===== config.mk =====
export PLATFORM = asap7
export DESIGN_NAME = reg_file_dump
export DESIGN_NICKNAME = d
export VERILOG_FILES = /design/src/rtl/reg_file_dump.sv
export SDC_FILE = /design/constraint.sdc
export NUM_CORES = 1
export LEC_CHECK = 0
export BUFFER_PORTS_ARGS = -buffer_cell BUFx2_ASAP7_75t_R
export CAP_MARGIN = 25
export CELL_PAD_IN_SITES_DETAIL_PLACEMENT = 0
export CELL_PAD_IN_SITES_GLOBAL_PLACEMENT = 1
export CORE_ASPECT_RATIO = 1.75
export CORE_UTILIZATION = 40
export CORNER = BC
export CTS_CLUSTER_SIZE = 14
export DETAILED_ROUTE_END_ITERATION = 7
export HOLD_SLACK_MARGIN = 6.0
export PLACE_DENSITY_LB_ADDON = 0.1
export SLEW_MARGIN = 20
export SYNTH_ARGS = -nofsm -noshare
export SYNTH_HDL_FRONTEND = slang
export SYNTH_SLANG_ARGS = --single-unit

===== constraint.sdc =====
# times in ps, capacitances in fF
create_clock -name clk -period 490 [get_ports clk]
set_input_delay 98 -clock clk [delete_from_list [all_inputs] [get_ports clk]]
set_output_delay 98 -clock clk [all_outputs]
set_load 1 [all_outputs]

===== src/rtl/reg_file_dump.sv =====
// Debug access engine for the integer register file: either streams every register
// out over a valid/ready port, or clears x1..x31 through the write port.
module reg_file_dump #(
  parameter int NUM_REGS = 32,
  parameter int ADDR_W   = 5,
  parameter int DATA_W   = 32
) (
  input  logic              clk,
  input  logic              rst_n,
  input  logic              start,
  input  logic              clear_mode,
  input  logic              abort,
  input  logic              port_gnt,
  output logic [ADDR_W-1:0] rd_reg,
  input  logic [DATA_W-1:0] rd_data,
  output logic              wr_en,
  output logic [ADDR_W-1:0] wr_reg,
  output logic [DATA_W-1:0] wr_data,
  output logic              dout_valid,
  input  logic              dout_ready,
  output logic [DATA_W-1:0] dout_data,
  output logic [ADDR_W-1:0] dout_idx,
  output logic              busy,
  output logic              done
);

  localparam logic [ADDR_W-1:0] LAST_IDX = ADDR_W'(NUM_REGS - 1);

  typedef enum logic [1:0] {
    S_IDLE,
    S_DUMP,
    S_CLEAR,
    S_DONE
  } state_e;

  state_e            state_q, state_d;
  logic [ADDR_W-1:0] idx_q, idx_d;
  logic              issued_q, issued_d;
  logic              dout_valid_q, dout_valid_d;
  logic [DATA_W-1:0] dout_data_q, dout_data_d;
  logic [ADDR_W-1:0] dout_idx_q, dout_idx_d;
  logic              busy_q, busy_d;
  logic              done_q, done_d;

  logic active;
  logic load;
  logic hshake;

  assign active = (state_q != S_IDLE);
  // The output register refills when it is empty or its word leaves this cycle.
  assign load   = (state_q == S_DUMP) && port_gnt && !issued_q && !abort &&
                  (!dout_valid_q || dout_ready);
  assign hshake = dout_valid_q && dout_ready;

  always_comb begin
    state_d      = state_q;
    idx_d        = idx_q;
    issued_d     = issued_q;
    dout_valid_d = dout_valid_q;
    dout_data_d  = dout_data_q;
    dout_idx_d   = dout_idx_q;

    case (state_q)
      S_IDLE: begin
        if (start) begin
          issued_d = 1'b0;
          if (clear_mode) begin
            state_d = S_CLEAR;
            idx_d   = ADDR_W'(1);
          end else begin
            state_d = S_DUMP;
            idx_d   = '0;
          end
        end
      end
      S_DUMP: begin
        if (load) begin
          dout_data_d  = rd_data;
          dout_idx_d   = idx_q;
          dout_valid_d = 1'b1;
          if (idx_q == LAST_IDX) begin
            issued_d = 1'b1;
          end else begin
            idx_d = idx_q + ADDR_W'(1);
          end
        end else if (hshake) begin
          dout_valid_d = 1'b0;
        end
        if (hshake && (dout_idx_q == LAST_IDX)) begin
          state_d = S_DONE;
        end
      end
      S_CLEAR: begin
        if (port_gnt) begin
          if (idx_q == LAST_IDX) begin
            state_d = S_DONE;
          end else begin
            idx_d = idx_q + ADDR_W'(1);
          end
        end
      end
      S_DONE: begin
        state_d = S_IDLE;
      end
      default: begin
        state_d = S_IDLE;
      end
    endcase

    if (abort && active) begin
      state_d      = S_IDLE;
      dout_valid_d = 1'b0;
    end
  end

  assign busy_d = (state_d != S_IDLE);
  assign done_d = (state_d == S_DONE);

  always_ff @(posedge clk or negedge rst_n) begin
    if (!rst_n) begin
      state_q      <= S_IDLE;
      idx_q        <= '0;
      issued_q     <= 1'b0;
      dout_valid_q <= 1'b0;
      dout_data_q  <= '0;
      dout_idx_q   <= '0;
      busy_q       <= 1'b0;
      done_q       <= 1'b0;
    end else begin
      state_q      <= state_d;
      idx_q        <= idx_d;
      issued_q     <= issued_d;
      dout_valid_q <= dout_valid_d;
      dout_data_q  <= dout_data_d;
      dout_idx_q   <= dout_idx_d;
      busy_q       <= busy_d;
      done_q       <= done_d;
    end
  end

  assign rd_reg     = idx_q;
  assign wr_reg     = idx_q;
  assign wr_data    = '0;
  assign wr_en      = (state_q == S_CLEAR) && port_gnt && !abort;
  assign dout_valid = dout_valid_q;
  assign dout_data  = dout_data_q;
  assign dout_idx   = dout_idx_q;
  assign busy       = busy_q;
  assign done       = done_q;

endmodule


==> summary.txt, run 1 <==
Layout
  – Final #Nets: 441
  – Layout area overhead: 25.3%
  – Antenna fix cells: 0
  – Multi-input gate area: 12.3 sq um
  – Fin util: between 50% and 60%
  – Finished Cell Area: 46.4 sq um
  – Reg area: approximately 18 sq um
  – Finished Layout Cells: 495
  – Fraction of layout instances using a drive strength above 1: a little under a third
  – Fillers: roughly 600
  – Max reg flops: 32

Power
  – VDD IR-drop max: 2.37 mV
  – PwrDens: 13700 nW/um^2
  – P_leak: 19.1 nW

Placement
  – Post-DP HPWL: 647 um
  – # port buffers: 89
  – Placer Congestion: about 0.53
  – Post-placement cell area: 45.5 sq um
  – Placed instance count: approximately 500

Routing
  – Initial DRC Count: 44
  – DR pass1 iterations: 2
  – DRT Wirelength: approximately 860 um
  – Vias: 2776
  – Vias per cell: 5.61
  – # DRC: 0
  – Antenna-violating nets left: 0
  – WL per Instance: 1.74 um

STA
  – Final hold violation count: 0
  – Layout Skew: between 2 and 2.5 ps
  – Slew Viols, Final: 0
  – Rel. slew slack: 35.1%
  – Fmax: 3220 MHz
  – Final TNS setup: 0 ps
  – Crit path time final: a little over 300 ps
  – RSZ-0062 raised after global routing: no
  – Period utilization: 63.5%
  – Measured slew at the worst slew-check pin: between 200 and 250 ps
  – Min Hold Slack: roughly 42 ps
  – Final Setup Violations: 0

Critical path
  – Crit-path cells: INVx1, AND2x2, NAND2x1, OA21x2
  – Setup CP Type: reg2reg
  – R2R Path Start: state_q[0]$_DFF_PN0_
  – FF-to-FF setup slack: 179 ps
  – CP Data Required Time: 520 ps
  – CP endpoint kind: register
  – Worst R2R Path Depth: 4
  – CP max stage cell: NAND2x1
  – Critical R2R Capture: dout_data[0]$_DFFE_PN0P_
  – Startpoint Class: register
  – Max incr delay on CP: 117 ps
  – WP buf/inv: 1
  – Critical Path Fanout Max: 40
  – Worst path arrival time: 341 ps
  – Family with the most delay on the worst path: simple AND/OR/NAND/NOR gates

Clocking
  – Clk buf depth: 2
  – Cts repair resizes: 0
  – Worst skew pair latency: 43 ps
  – Hold buffers post-CTS: 0
  – CTS tree: done
  – Clock Tree Root: BUFx4
  – CTS buffer count: 5
  – Worst-path clk slew: around 20 ps
  – Setup bufs post-CTS: 0
  – # H-tree levels: 2
  – Clock sink count: 48

Synthesis
  – Flops & latches, synth: 48
  – Post-synth ARST share: 100%
  – Most numerous cell in the Yosys netlist: BUFx2
  – Largest family of logic cells by synthesized area: compound AO/OA/AOI/OAI gates
  – Syn. warnings: 1
  – Adder-Cell Fraction of Synth Area: 0%
  – Synth Instances: 282
  – Synth top cells by count: 52 x BUFx2, 50 x INVx1, 48 x DFFASRHQNx1
  – Synth top area share: 49.1%
  – Main synth FF type: DFFASRHQNx1
  – Synth area leaders: DFFASRHQNx1 49%, BUFx2 10%, AO21x1 9.9%, AND3x1 8.7%, INVx1 5.9%
  – Synth area leader: DFFASRHQNx1
  – XOR/XNOR share of the synthesized area: less than 1%
  – Yosys cell types: 28
  – Simple-Gate Fraction of Synth Area: between 10% and 20%
  – Syn Area/Cell: 0.131 sq um
  – Seq/Total Area, Yosys: 49.1%
  – Cell Area, Synth: roughly 37 sq um
  – Compound-cell area share of the yosys netlist: 17.7%

Floorplan
  – Initial core utilization: 41.2%
  – Die ar.: 137 sq um
  – I/O pin cnt: 122
  – Overall die height: between 10 and 15 um
  – Row cnt: 46
  – Die span in x: 9.27 um
  – Core ar.: between 80 and 90 sq um

Hold path
  – Min-delay src: rd_reg[2]$_DFFE_PN0P_
  – Hold-critical path depth: 1
  – Worst min path class: reg2reg
  – Hold Path Sink: rd_reg[2]$_DFFE_PN0P_

Global routing
  – First-pass GRT wire length: around 1.4 mm
  – Vias in the first global route: between 2000 and 3000
  – GRT overflow: 0
  – Largest net degree at the start of global routing: a little under 50
  – GRT Total Usage: 7.89%

Job
  – Total of max-cap violations: 0

Run status
  – Outcome: finished clean
[metal layers]
layer	track usage [%]	routed length, um	vias up
M6	0	0	0
M5	3.65	64	0
M3	16.7	441	190
M4	2.23	59	77
M7	0	0	-
M1	-	-	1032
M2	15.9	294	1477
[where the power goes]
group	switching (mW)	internal, mW	leakage (nW)	total (mW)
clock network	0.0475	0.0440	0.734	0.0915
logic	0.138	0.143	13.0	0.281
registers	0.0306	0.233	5.34	0.263
[cells by family after synthesis]
kind of cell    after synthesis
buf+inv                     105
compound gates               66
simple gates                 60
flops                        48
other cells                   2
xor+xnor                      1
[metrics by stage]
step | total power [mW] | setup WS [ps]
2_1_floorplan | 0.464 | 259
3_3_place_gp | 0.550 | 154
3_5_place_dp | 0.551 | 154
4_1_cts | 0.641 | 180
5_1_grt | 0.663 | 162
6_report | 0.636 | 179
[worst max-delay path by stage]
stage,startpoint,to,slack (ps),cells past startpoint
floorplan,dout_ready,dout_idx[3]$_DFFE_PN0P_,259,6
global placement,dout_ready,dout_data[14]$_DFFE_PN0P_,154,6
detailed placement,dout_ready,dout_data[0]$_DFFE_PN0P_,154,6
CTS,state_q[0]$_DFF_PN0_,dout_idx[3]$_DFFE_PN0P_,180,4
global route,state_q[0]$_DFF_PN0_,dout_data[0]$_DFFE_PN0P_,162,4
finish,state_q[0]$_DFF_PN0_,dout_data[0]$_DFFE_PN0P_,179,4
[layout make-up]
type | count | share of cell area [%]
clock inverter | 1 | 0.157
tap | 92 | 5.78
timing repair buffer | 90 | 14.2
inverter | 50 | 4.71
clock buffer | 7 | 1.85
tie | 80 | 7.54
sequential | 48 | 39.2
multi-input combinational | 127 | 26.6
[cells in the final DEF (no fill, tap or decap), types with 3 or more instances in the layout]
master       count
AND3x1          37
AO21x1          42
BUFx2           89
BUFx4            5
DFFASRHQNx1     48
INVx1           50
NAND2x1          6
OA211x2          3
OA21x2           9
OAI21x1          4
OAI22x1          4
OR2x2            4
OR3x1            3
TIEHIx1         48
TIELOx1         32
Note: power is estimated with default switching activity, not from simulation.
==> run 2, diff against run 1 <==
ABC_AREA = 1   (was not set)
CORE_UTILIZATION = 38   (was 40)
clock period = 290 ps   (was 490 ps; I/O delays follow)
==> summary.txt, run 2 <==
Power
  – PwrDens: 28500 nW/um^2 (+110%)
  – Sequential share of power: 38.8% (-2.6 points)
  – P_leak: 22.7 nW (+19%)
  – Int Pwr: 859 uW (+100%)
  – Sw power: 534 uW (+150%)
  – VDD IR-drop max: 5.44 mV (+130%)
  – Switching Fraction: 38.3% (+4.4 points)
  – Clk network pwr share: 10.7% (-3.7 points)
  – Gate power share: 50.5% (+6.3 points)

Synthesis
  – Syn. warnings: 1 (unchanged)
  – Post-synth ARST share: 100% (unchanged)
  – Simple-Gate Fraction of Synth Area: 18.6% (+3.3 points)
  – Flops & latches, synth: 48 (unchanged)
  – Seq/Total Area, Yosys: 46.5% (-2.6 points)
  – Largest family of logic cells by synthesized area: simple AND/OR/NAND/NOR gates
  – Yosys cell types: 26 (-7.1%)
  – Synth top area share: 46.5% (-2.6 points)
  – Compound-cell area share of the yosys netlist: 16.5% (-1.2 points)
  – Adder-Cell Fraction of Synth Area: 0% (unchanged)
  – XOR/XNOR share of the synthesized area: 1.23% (+0.80 points)
  – Synth area leaders: DFFASRHQNx1 47%, NAND2x1 10%, OA21x2 8.9%, BUFx2 7.3%, INVx1 5.8%
  – Cell Area, Synth: 39.1 sq um (+5.5%)
  – Synth area leader: DFFASRHQNx1
  – Syn Area/Cell: 0.132 sq um (+0.56%)
  – Most numerous cell in the Yosys netlist: INVx1
  – Synth Instances: 296 (+5.0%)
  – Synth top cells by count: 52 x INVx1, 48 x DFFASRHQNx1, 46 x NAND2x1
  – Main synth FF type: DFFASRHQNx1

Clocking
  – Worst-path clk slew: 19 ps (about the same)
  – CTS tree: done
  – # H-tree levels: 2 (unchanged)
  – Setup bufs post-CTS: 0 (unchanged)
  – Worst skew pair latency: 42 ps (about the same)
  – CTS buffer count: 5 (unchanged)
  – Clock sink count: 48 (unchanged)
  – Cts repair resizes: 0 (unchanged)
  – Clk buf depth: 2 (unchanged)
  – Hold buffers post-CTS: 0 (unchanged)
  – Clock Tree Root: BUFx4

STA
  – Final Setup Violations: 0 (unchanged)
  – Measured slew at the worst slew-check pin: 161 ps (-46.7 ps)
  – Final TNS setup: 0 ps (unchanged)
  – Final hold violation count: 0 (unchanged)
  – RSZ-0062 raised after global routing: no
  – Rel. slew slack: 49.7% (+15 points)
  – Layout Skew: 2.09 ps (-0.303 ps)
  – Crit path time final: 244 ps
  – Fmax: 4090 MHz
  – Slew Viols, Final: 0 (unchanged)
  – Period utilization: a little over four fifths

Routing
  – Antenna-violating nets left: 0 (unchanged)
  – DRT Wirelength: 786 um (-8.6%)
  – # DRC: 0 (unchanged)
  – WL per Instance: 1.51 um (-13%)
  – Vias: 2626 (-5.4%)
  – Vias per cell: 5.04 (-10%)
  – Initial DRC Count: 22 (-50%)
  – DR pass1 iterations: 2 (unchanged)

Run status
  – Outcome: finished clean

Layout
  – Antenna fix cells: 0 (unchanged)
  – Max reg flops: 32 (unchanged)
  – Fin util: 48.4% (-3.2 points)
  – Final #Nets: 462 (+4.8%)
  – Layout area overhead: 24.8%
  – Most frequent cells in the layout: 89 x BUFx2, 52 x INVx1, 48 x DFFASRHQNx1, 48 x TIEHIx1, 46 x NAND2x1
  – Fraction of layout instances using a drive strength above 1: 33.8% (+3.8 points)
  – Commonest non-fill, non-tap cell in the layout: BUFx2

Floorplan
  – Overall die height: 15.4 um (+4.7%)
  – Row cnt: 49 (+6.5%)
  – Die ar.: 149 sq um (+9.1%)
  – Initial core utilization: 38.8% (-2.4 points)
  – Core ar.: 101 sq um (+12%)
  – Die span in x: 9.67 um (+4.2%)
  – I/O pin cnt: 122 (unchanged)

Global routing
  – GRT Total Usage: 6.71% (-1.2 points)
  – First-pass GRT wire length: 1.25 mm (-7.7%)
  – GRT overflow: 0 (unchanged)
  – Largest net degree at the start of global routing: 76 (+55%)
  – Vias in the first global route: 2579 (-4.7%)

Hold path
  – Min-delay src: rd_data[10]
  – Hold Path Sink: dout_data[10]$_DFFE_PN0P_
  – Hold-critical path depth: 2 (+1)
  – Worst min path class: in2reg

Critical path
  – R2R Path Start: state_q[0]$_DFF_PN0_
  – Setup CP Type: reg2out
  – Worst path arrival time: 186 ps (-155 ps)
  – CP endpoint kind: output port
  – CP Data Required Time: 232 ps (-288 ps)
  – FF-to-FF setup slack: 49 ps (-130 ps)
  – Worst R2R Path Depth: 6 (+2)
  – Startpoint Class: register
  – Critical Path Fanout Max: 9 (-78%)
  – Critical R2R Capture: dout_data[10]$_DFFE_PN0P_

Placement
  – # port buffers: 89 (unchanged)
  – Placer Congestion: 0.527 (-1.2%)
  – Post-DP HPWL: 616 um (-4.8%)

Job
  – Total of max-cap violations: 0 (unchanged)
run 2: cell types whose count changed in the layout (fill, tap and decap cells not counted), moves of 7 or more:
cell | previous run | this run
AND3x1 | 37 | 4
AO21x1 | 42 | 7
AOI21x1 | 0 | 7
NAND2x1 | 6 | 46
NOR2x1 | 1 | 17
OA21x2 | 9 | 34
OAI21x1 | 4 | 12
run 2: metal layers:
layer  vias up  routed length (um)  global-route usage (%)
M5           2                  61                    3.80
M1        1028                   -                       -
M7           -                   0                       0
M2        1387                 253                    12.5
M3         143                 394                    13.7
M4          66                  77                    2.72
M6           0                   0                       0
run 2: how the worst max path moves through the flow:
stage / start / cells after the start / endpoint / slack [ps]
floorplan: abort / 7 / dout_data[10]$_DFFE_PN0P_ / 110
global placement: abort / 7 / dout_data[13]$_DFFE_PN0P_ / 72
detailed placement: abort / 7 / dout_data[10]$_DFFE_PN0P_ / 69
CTS: state_q[1]$_DFF_PN0_ / 4 / wr_en / 43
global route: state_q[1]$_DFF_PN0_ / 4 / wr_en / 38
finish: state_q[1]$_DFF_PN0_ / 4 / wr_en / 46
run 2: area by class of cell:
class	count	area (sq um)
well taps	98	2.86
inverters	56	2.54
repair buffers	90	6.63
multi-input cells	142	14.2
fillers	598	51.9
flip-flops and latches	48	18.2
tie cells	80	3.50
clock buffers	7	0.860
run 2: power groups by stage:
stage,clock network [mW],logic [mW],registers (mW)
after floorplan,0,0.578,0.516
after global placement,0,0.705,0.550
after detailed placement,0,0.709,0.550
after CTS,0.154,0.711,0.543
after global routing,0.159,0.745,0.551
final,0.149,0.703,0.541
run 2: critical path, stage by stage, from the launching register on:
cell	delay, ps
DFFASRHQNx1	68
INVx2	20
AND3x1	26
AND2x2	16
BUFx2	13
run 2: logic make-up after synthesis:
kind of cell / after synthesis
xor+xnor: 3
flops: 48
other cells: 2
buf+inv: 104
compound gates: 61
simple gates: 78
run 2: stage by stage:
| stage | area (sq um) | hold WS [ps] | total power, mW | std cells | worst slack, ps |
|---|---|---|---|---|---|
| 2_1_floorplan | 42.5 | 39.8 | 1.09 | 374 | 110 |
| 3_3_place_gp | 47.9 | 41.2 | 1.25 | 514 | 72.2 |
| 5_1_grt | 48.8 | 24.1 | 1.45 | 521 | 37.5 |
| 3_5_place_dp | 47.9 | 41.6 | 1.26 | 514 | 69.0 |
| 6_report | 48.8 | 27.5 | 1.39 | 521 | 45.7 |
| 4_1_cts | 48.8 | 25.9 | 1.41 | 521 | 43.2 |
==> run 3, diff against run 2 <==
ABC_AREA = 0   (was 1)
CORE_UTILIZATION = 37   (was 38)
clock period = 250 ps   (was 290 ps; I/O delays follow)
==> summary.txt, run 3 (synthesis gave the netlist of run 1 again) <==
Routing
  – # DRC: 0 (unchanged)
  – Routed wl M3: 426 um (+8.1%)
  – Vias per cell: 5.54 (+10%)
  – DR pass1 iterations: 3 (+1)
  – DRT Wirelength: 859 um (+9.3%)
  – Initial DRC Count: 60 (+170%)
  – Vias: 2810 (+7.0%)
  – Antenna-violating nets left: 0 (unchanged)
  – WL per Instance: 1.69 um (+12%)
  – Wl on M2: 287 um (+13%)
  – M4 Wirelength: 73 um (-5.2%)

Global routing
  – Largest net degree at the start of global routing: 49 (-36%)
  – GRT Total Usage: 7.36% (+0.65 points)
  – GRT overflow: 0 (unchanged)
  – First-pass GRT wire length: 1.33 mm (+6.3%)
  – Vias in the first global route: 2745 (+6.4%)

Placement
  – Placer Congestion: 0.542 (+2.8%)
  – # port buffers: 89 (unchanged)
  – Post-DP HPWL: 644 um (+4.6%)

Critical path
  – Setup CP Type: reg2out
  – Critical Path Fanout Max: 7 (-2)
  – R2R Path Start: rd_reg[2]$_DFFE_PN0P_
  – FF-to-FF setup slack: 40 ps (-9 ps)
  – Critical R2R Capture: rd_reg[0]$_DFFE_PN0P_
  – CP Data Required Time: 200 ps (-32 ps)
  – Worst path arrival time: 176 ps (-11 ps)
  – CP endpoint kind: output port
  – Worst R2R Path Depth: 5 (-1)
  – Startpoint Class: register

Layout
  – Fillers: 579 (-3.2%)
  – Fin util: 48.5% (+0.087 points)
  – Commonest non-fill, non-tap cell in the layout: BUFx2
  – Antenna fix cells: 0 (unchanged)
  – Max reg flops: 32 (unchanged)
  – Most frequent cells in the layout: 90 x BUFx2, 50 x INVx1, 48 x DFFASRHQNx1, 48 x TIEHIx1, 42 x AO21x1
  – Final #Nets: 449 (-2.8%)
  – Layout area overhead: 27.4%
  – Fraction of layout instances using a drive strength above 1: 31.4% (-2.4 points)

Power
  – PwrDens: 26600 nW/um^2 (-6.9%)
  – P_leak: 19.9 nW (-12%)
  – VDD IR-drop max: 5.62 mV (+3.3%)

Floorplan
  – Core ar.: 97.3 sq um (-3.4%)
  – Initial core utilization: 38.1% (-0.73 points)
  – I/O pin cnt: 122 (unchanged)
  – Die span in x: 9.56 um (-1.1%)
  – Overall die height: 15.2 um (-1.2%)
  – Die ar.: 146 sq um (-2.2%)
  – Row cnt: 48 (-2.0%)

Run status
  – Outcome: finished clean

STA
  – Period utilization: 90.3%
  – Slew Viols, Final: 0 (unchanged)
  – Final hold violation count: 0 (unchanged)
  – Measured slew at the worst slew-check pin: 163 ps (+1.86 ps)
  – RSZ-0062 raised after global routing: no
  – Fmax: roughly 4400 MHz
  – Rel. slew slack: 49.2% (-0.58 points)
  – Final TNS setup: 0 ps (unchanged)
  – Crit path time final: 226 ps
  – Layout Skew: 2.31 ps (+0.218 ps)
  – Final Setup Violations: 0 (unchanged)

Clocking
  – Setup bufs post-CTS: 0 (unchanged)
  – CTS tree: done
  – CTS buffer count: 5 (unchanged)
  – # H-tree levels: 2 (unchanged)
  – Clock sink count: 48 (unchanged)
  – Cts repair resizes: 0 (unchanged)
  – Worst skew pair latency: 43 ps (about the same)
  – Clock Tree Root: BUFx4
  – Worst-path clk slew: 21 ps (+2 ps)
  – Hold buffers post-CTS: 0 (unchanged)
  – Clk buf depth: 2 (unchanged)

Hold path
  – Min-delay src: rd_data[0]
  – Hold-critical path depth: 2 (unchanged)
  – Hold Path Sink: dout_data[0]$_DFFE_PN0P_
  – Worst min path class: in2reg

Job
  – Total of max-cap violations: 0 (unchanged)
-- run 3: cell count changes in the layout (fill, tap and decap cells not counted), moves of 8 or more --
cell     before  now
AND3x1        4   37
AO21x1        7   42
BUFx3         0    9
NAND2x1      46    6
NOR2x1       17    1
OA21x2       34    9
OAI21x1      12    4
-- run 3: worst max-delay path by stage --
stage                                from                         to  slack [ps]
floorplan           rd_reg[1]$_DFFE_PN0P_      rd_reg[0]$_DFFE_PN0P_          48
global placement               dout_ready  dout_data[18]$_DFFE_PN0P_          42
detailed placement             dout_ready  dout_data[26]$_DFFE_PN0P_          42
CTS                  state_q[1]$_DFF_PN0_                      wr_en          22
global route         state_q[1]$_DFF_PN0_                      wr_en          16
finish               state_q[1]$_DFF_PN0_                      wr_en          24
-- run 3: cell type report --
cell class | count | area [sq um] | share of cell area, %
clock buffers | 7 | 0.816 | 1.73
clock inverters | 1 | 0.0729 | 0.154
inverters | 50 | 2.19 | 4.63
multi-input cells | 127 | 12.3 | 26.2
flip-flops and latches | 48 | 18.2 | 38.6
well taps | 96 | 2.80 | 5.93
tie cells | 80 | 3.50 | 7.41
repair buffers | 98 | 7.28 | 15.4
-- run 3: layer usage --
layer	global-route usage (%)	part of all wire, %
M7	0	0
M6	0	0
M5	3.78	8.3
M4	2.50	8.5
M3	15.4	50
M2	14.2	33
-- run 3: critical path: stages, from the launching register on --
cell and delay, ps:
DFFASRHQNx1 58, BUFx3 27, NOR2x1 13, AND3x1 19
BUFx2 14
-- run 3: where the power goes --
group / switching (mW) / total, mW / internal, mW
logic: 0.286 / 0.579 / 0.293
registers: 0.0427 / 0.499 / 0.456
clock network: 0.0937 / 0.176 / 0.0823
-- run 3: through the flow --
stage	power, mW	setup slack [ps]	instances	area [sq um]	hold slack (ps)
finish	1.25	24.2	507	47.2	17.9
CTS	1.27	21.9	507	47.2	17.6
global route	1.31	15.9	507	47.2	16.0
detailed placement	1.09	41.8	499	46.3	41.2
floorplan	0.910	48.3	360	40.5	33.1
global placement	1.09	42.3	499	46.3	40.8
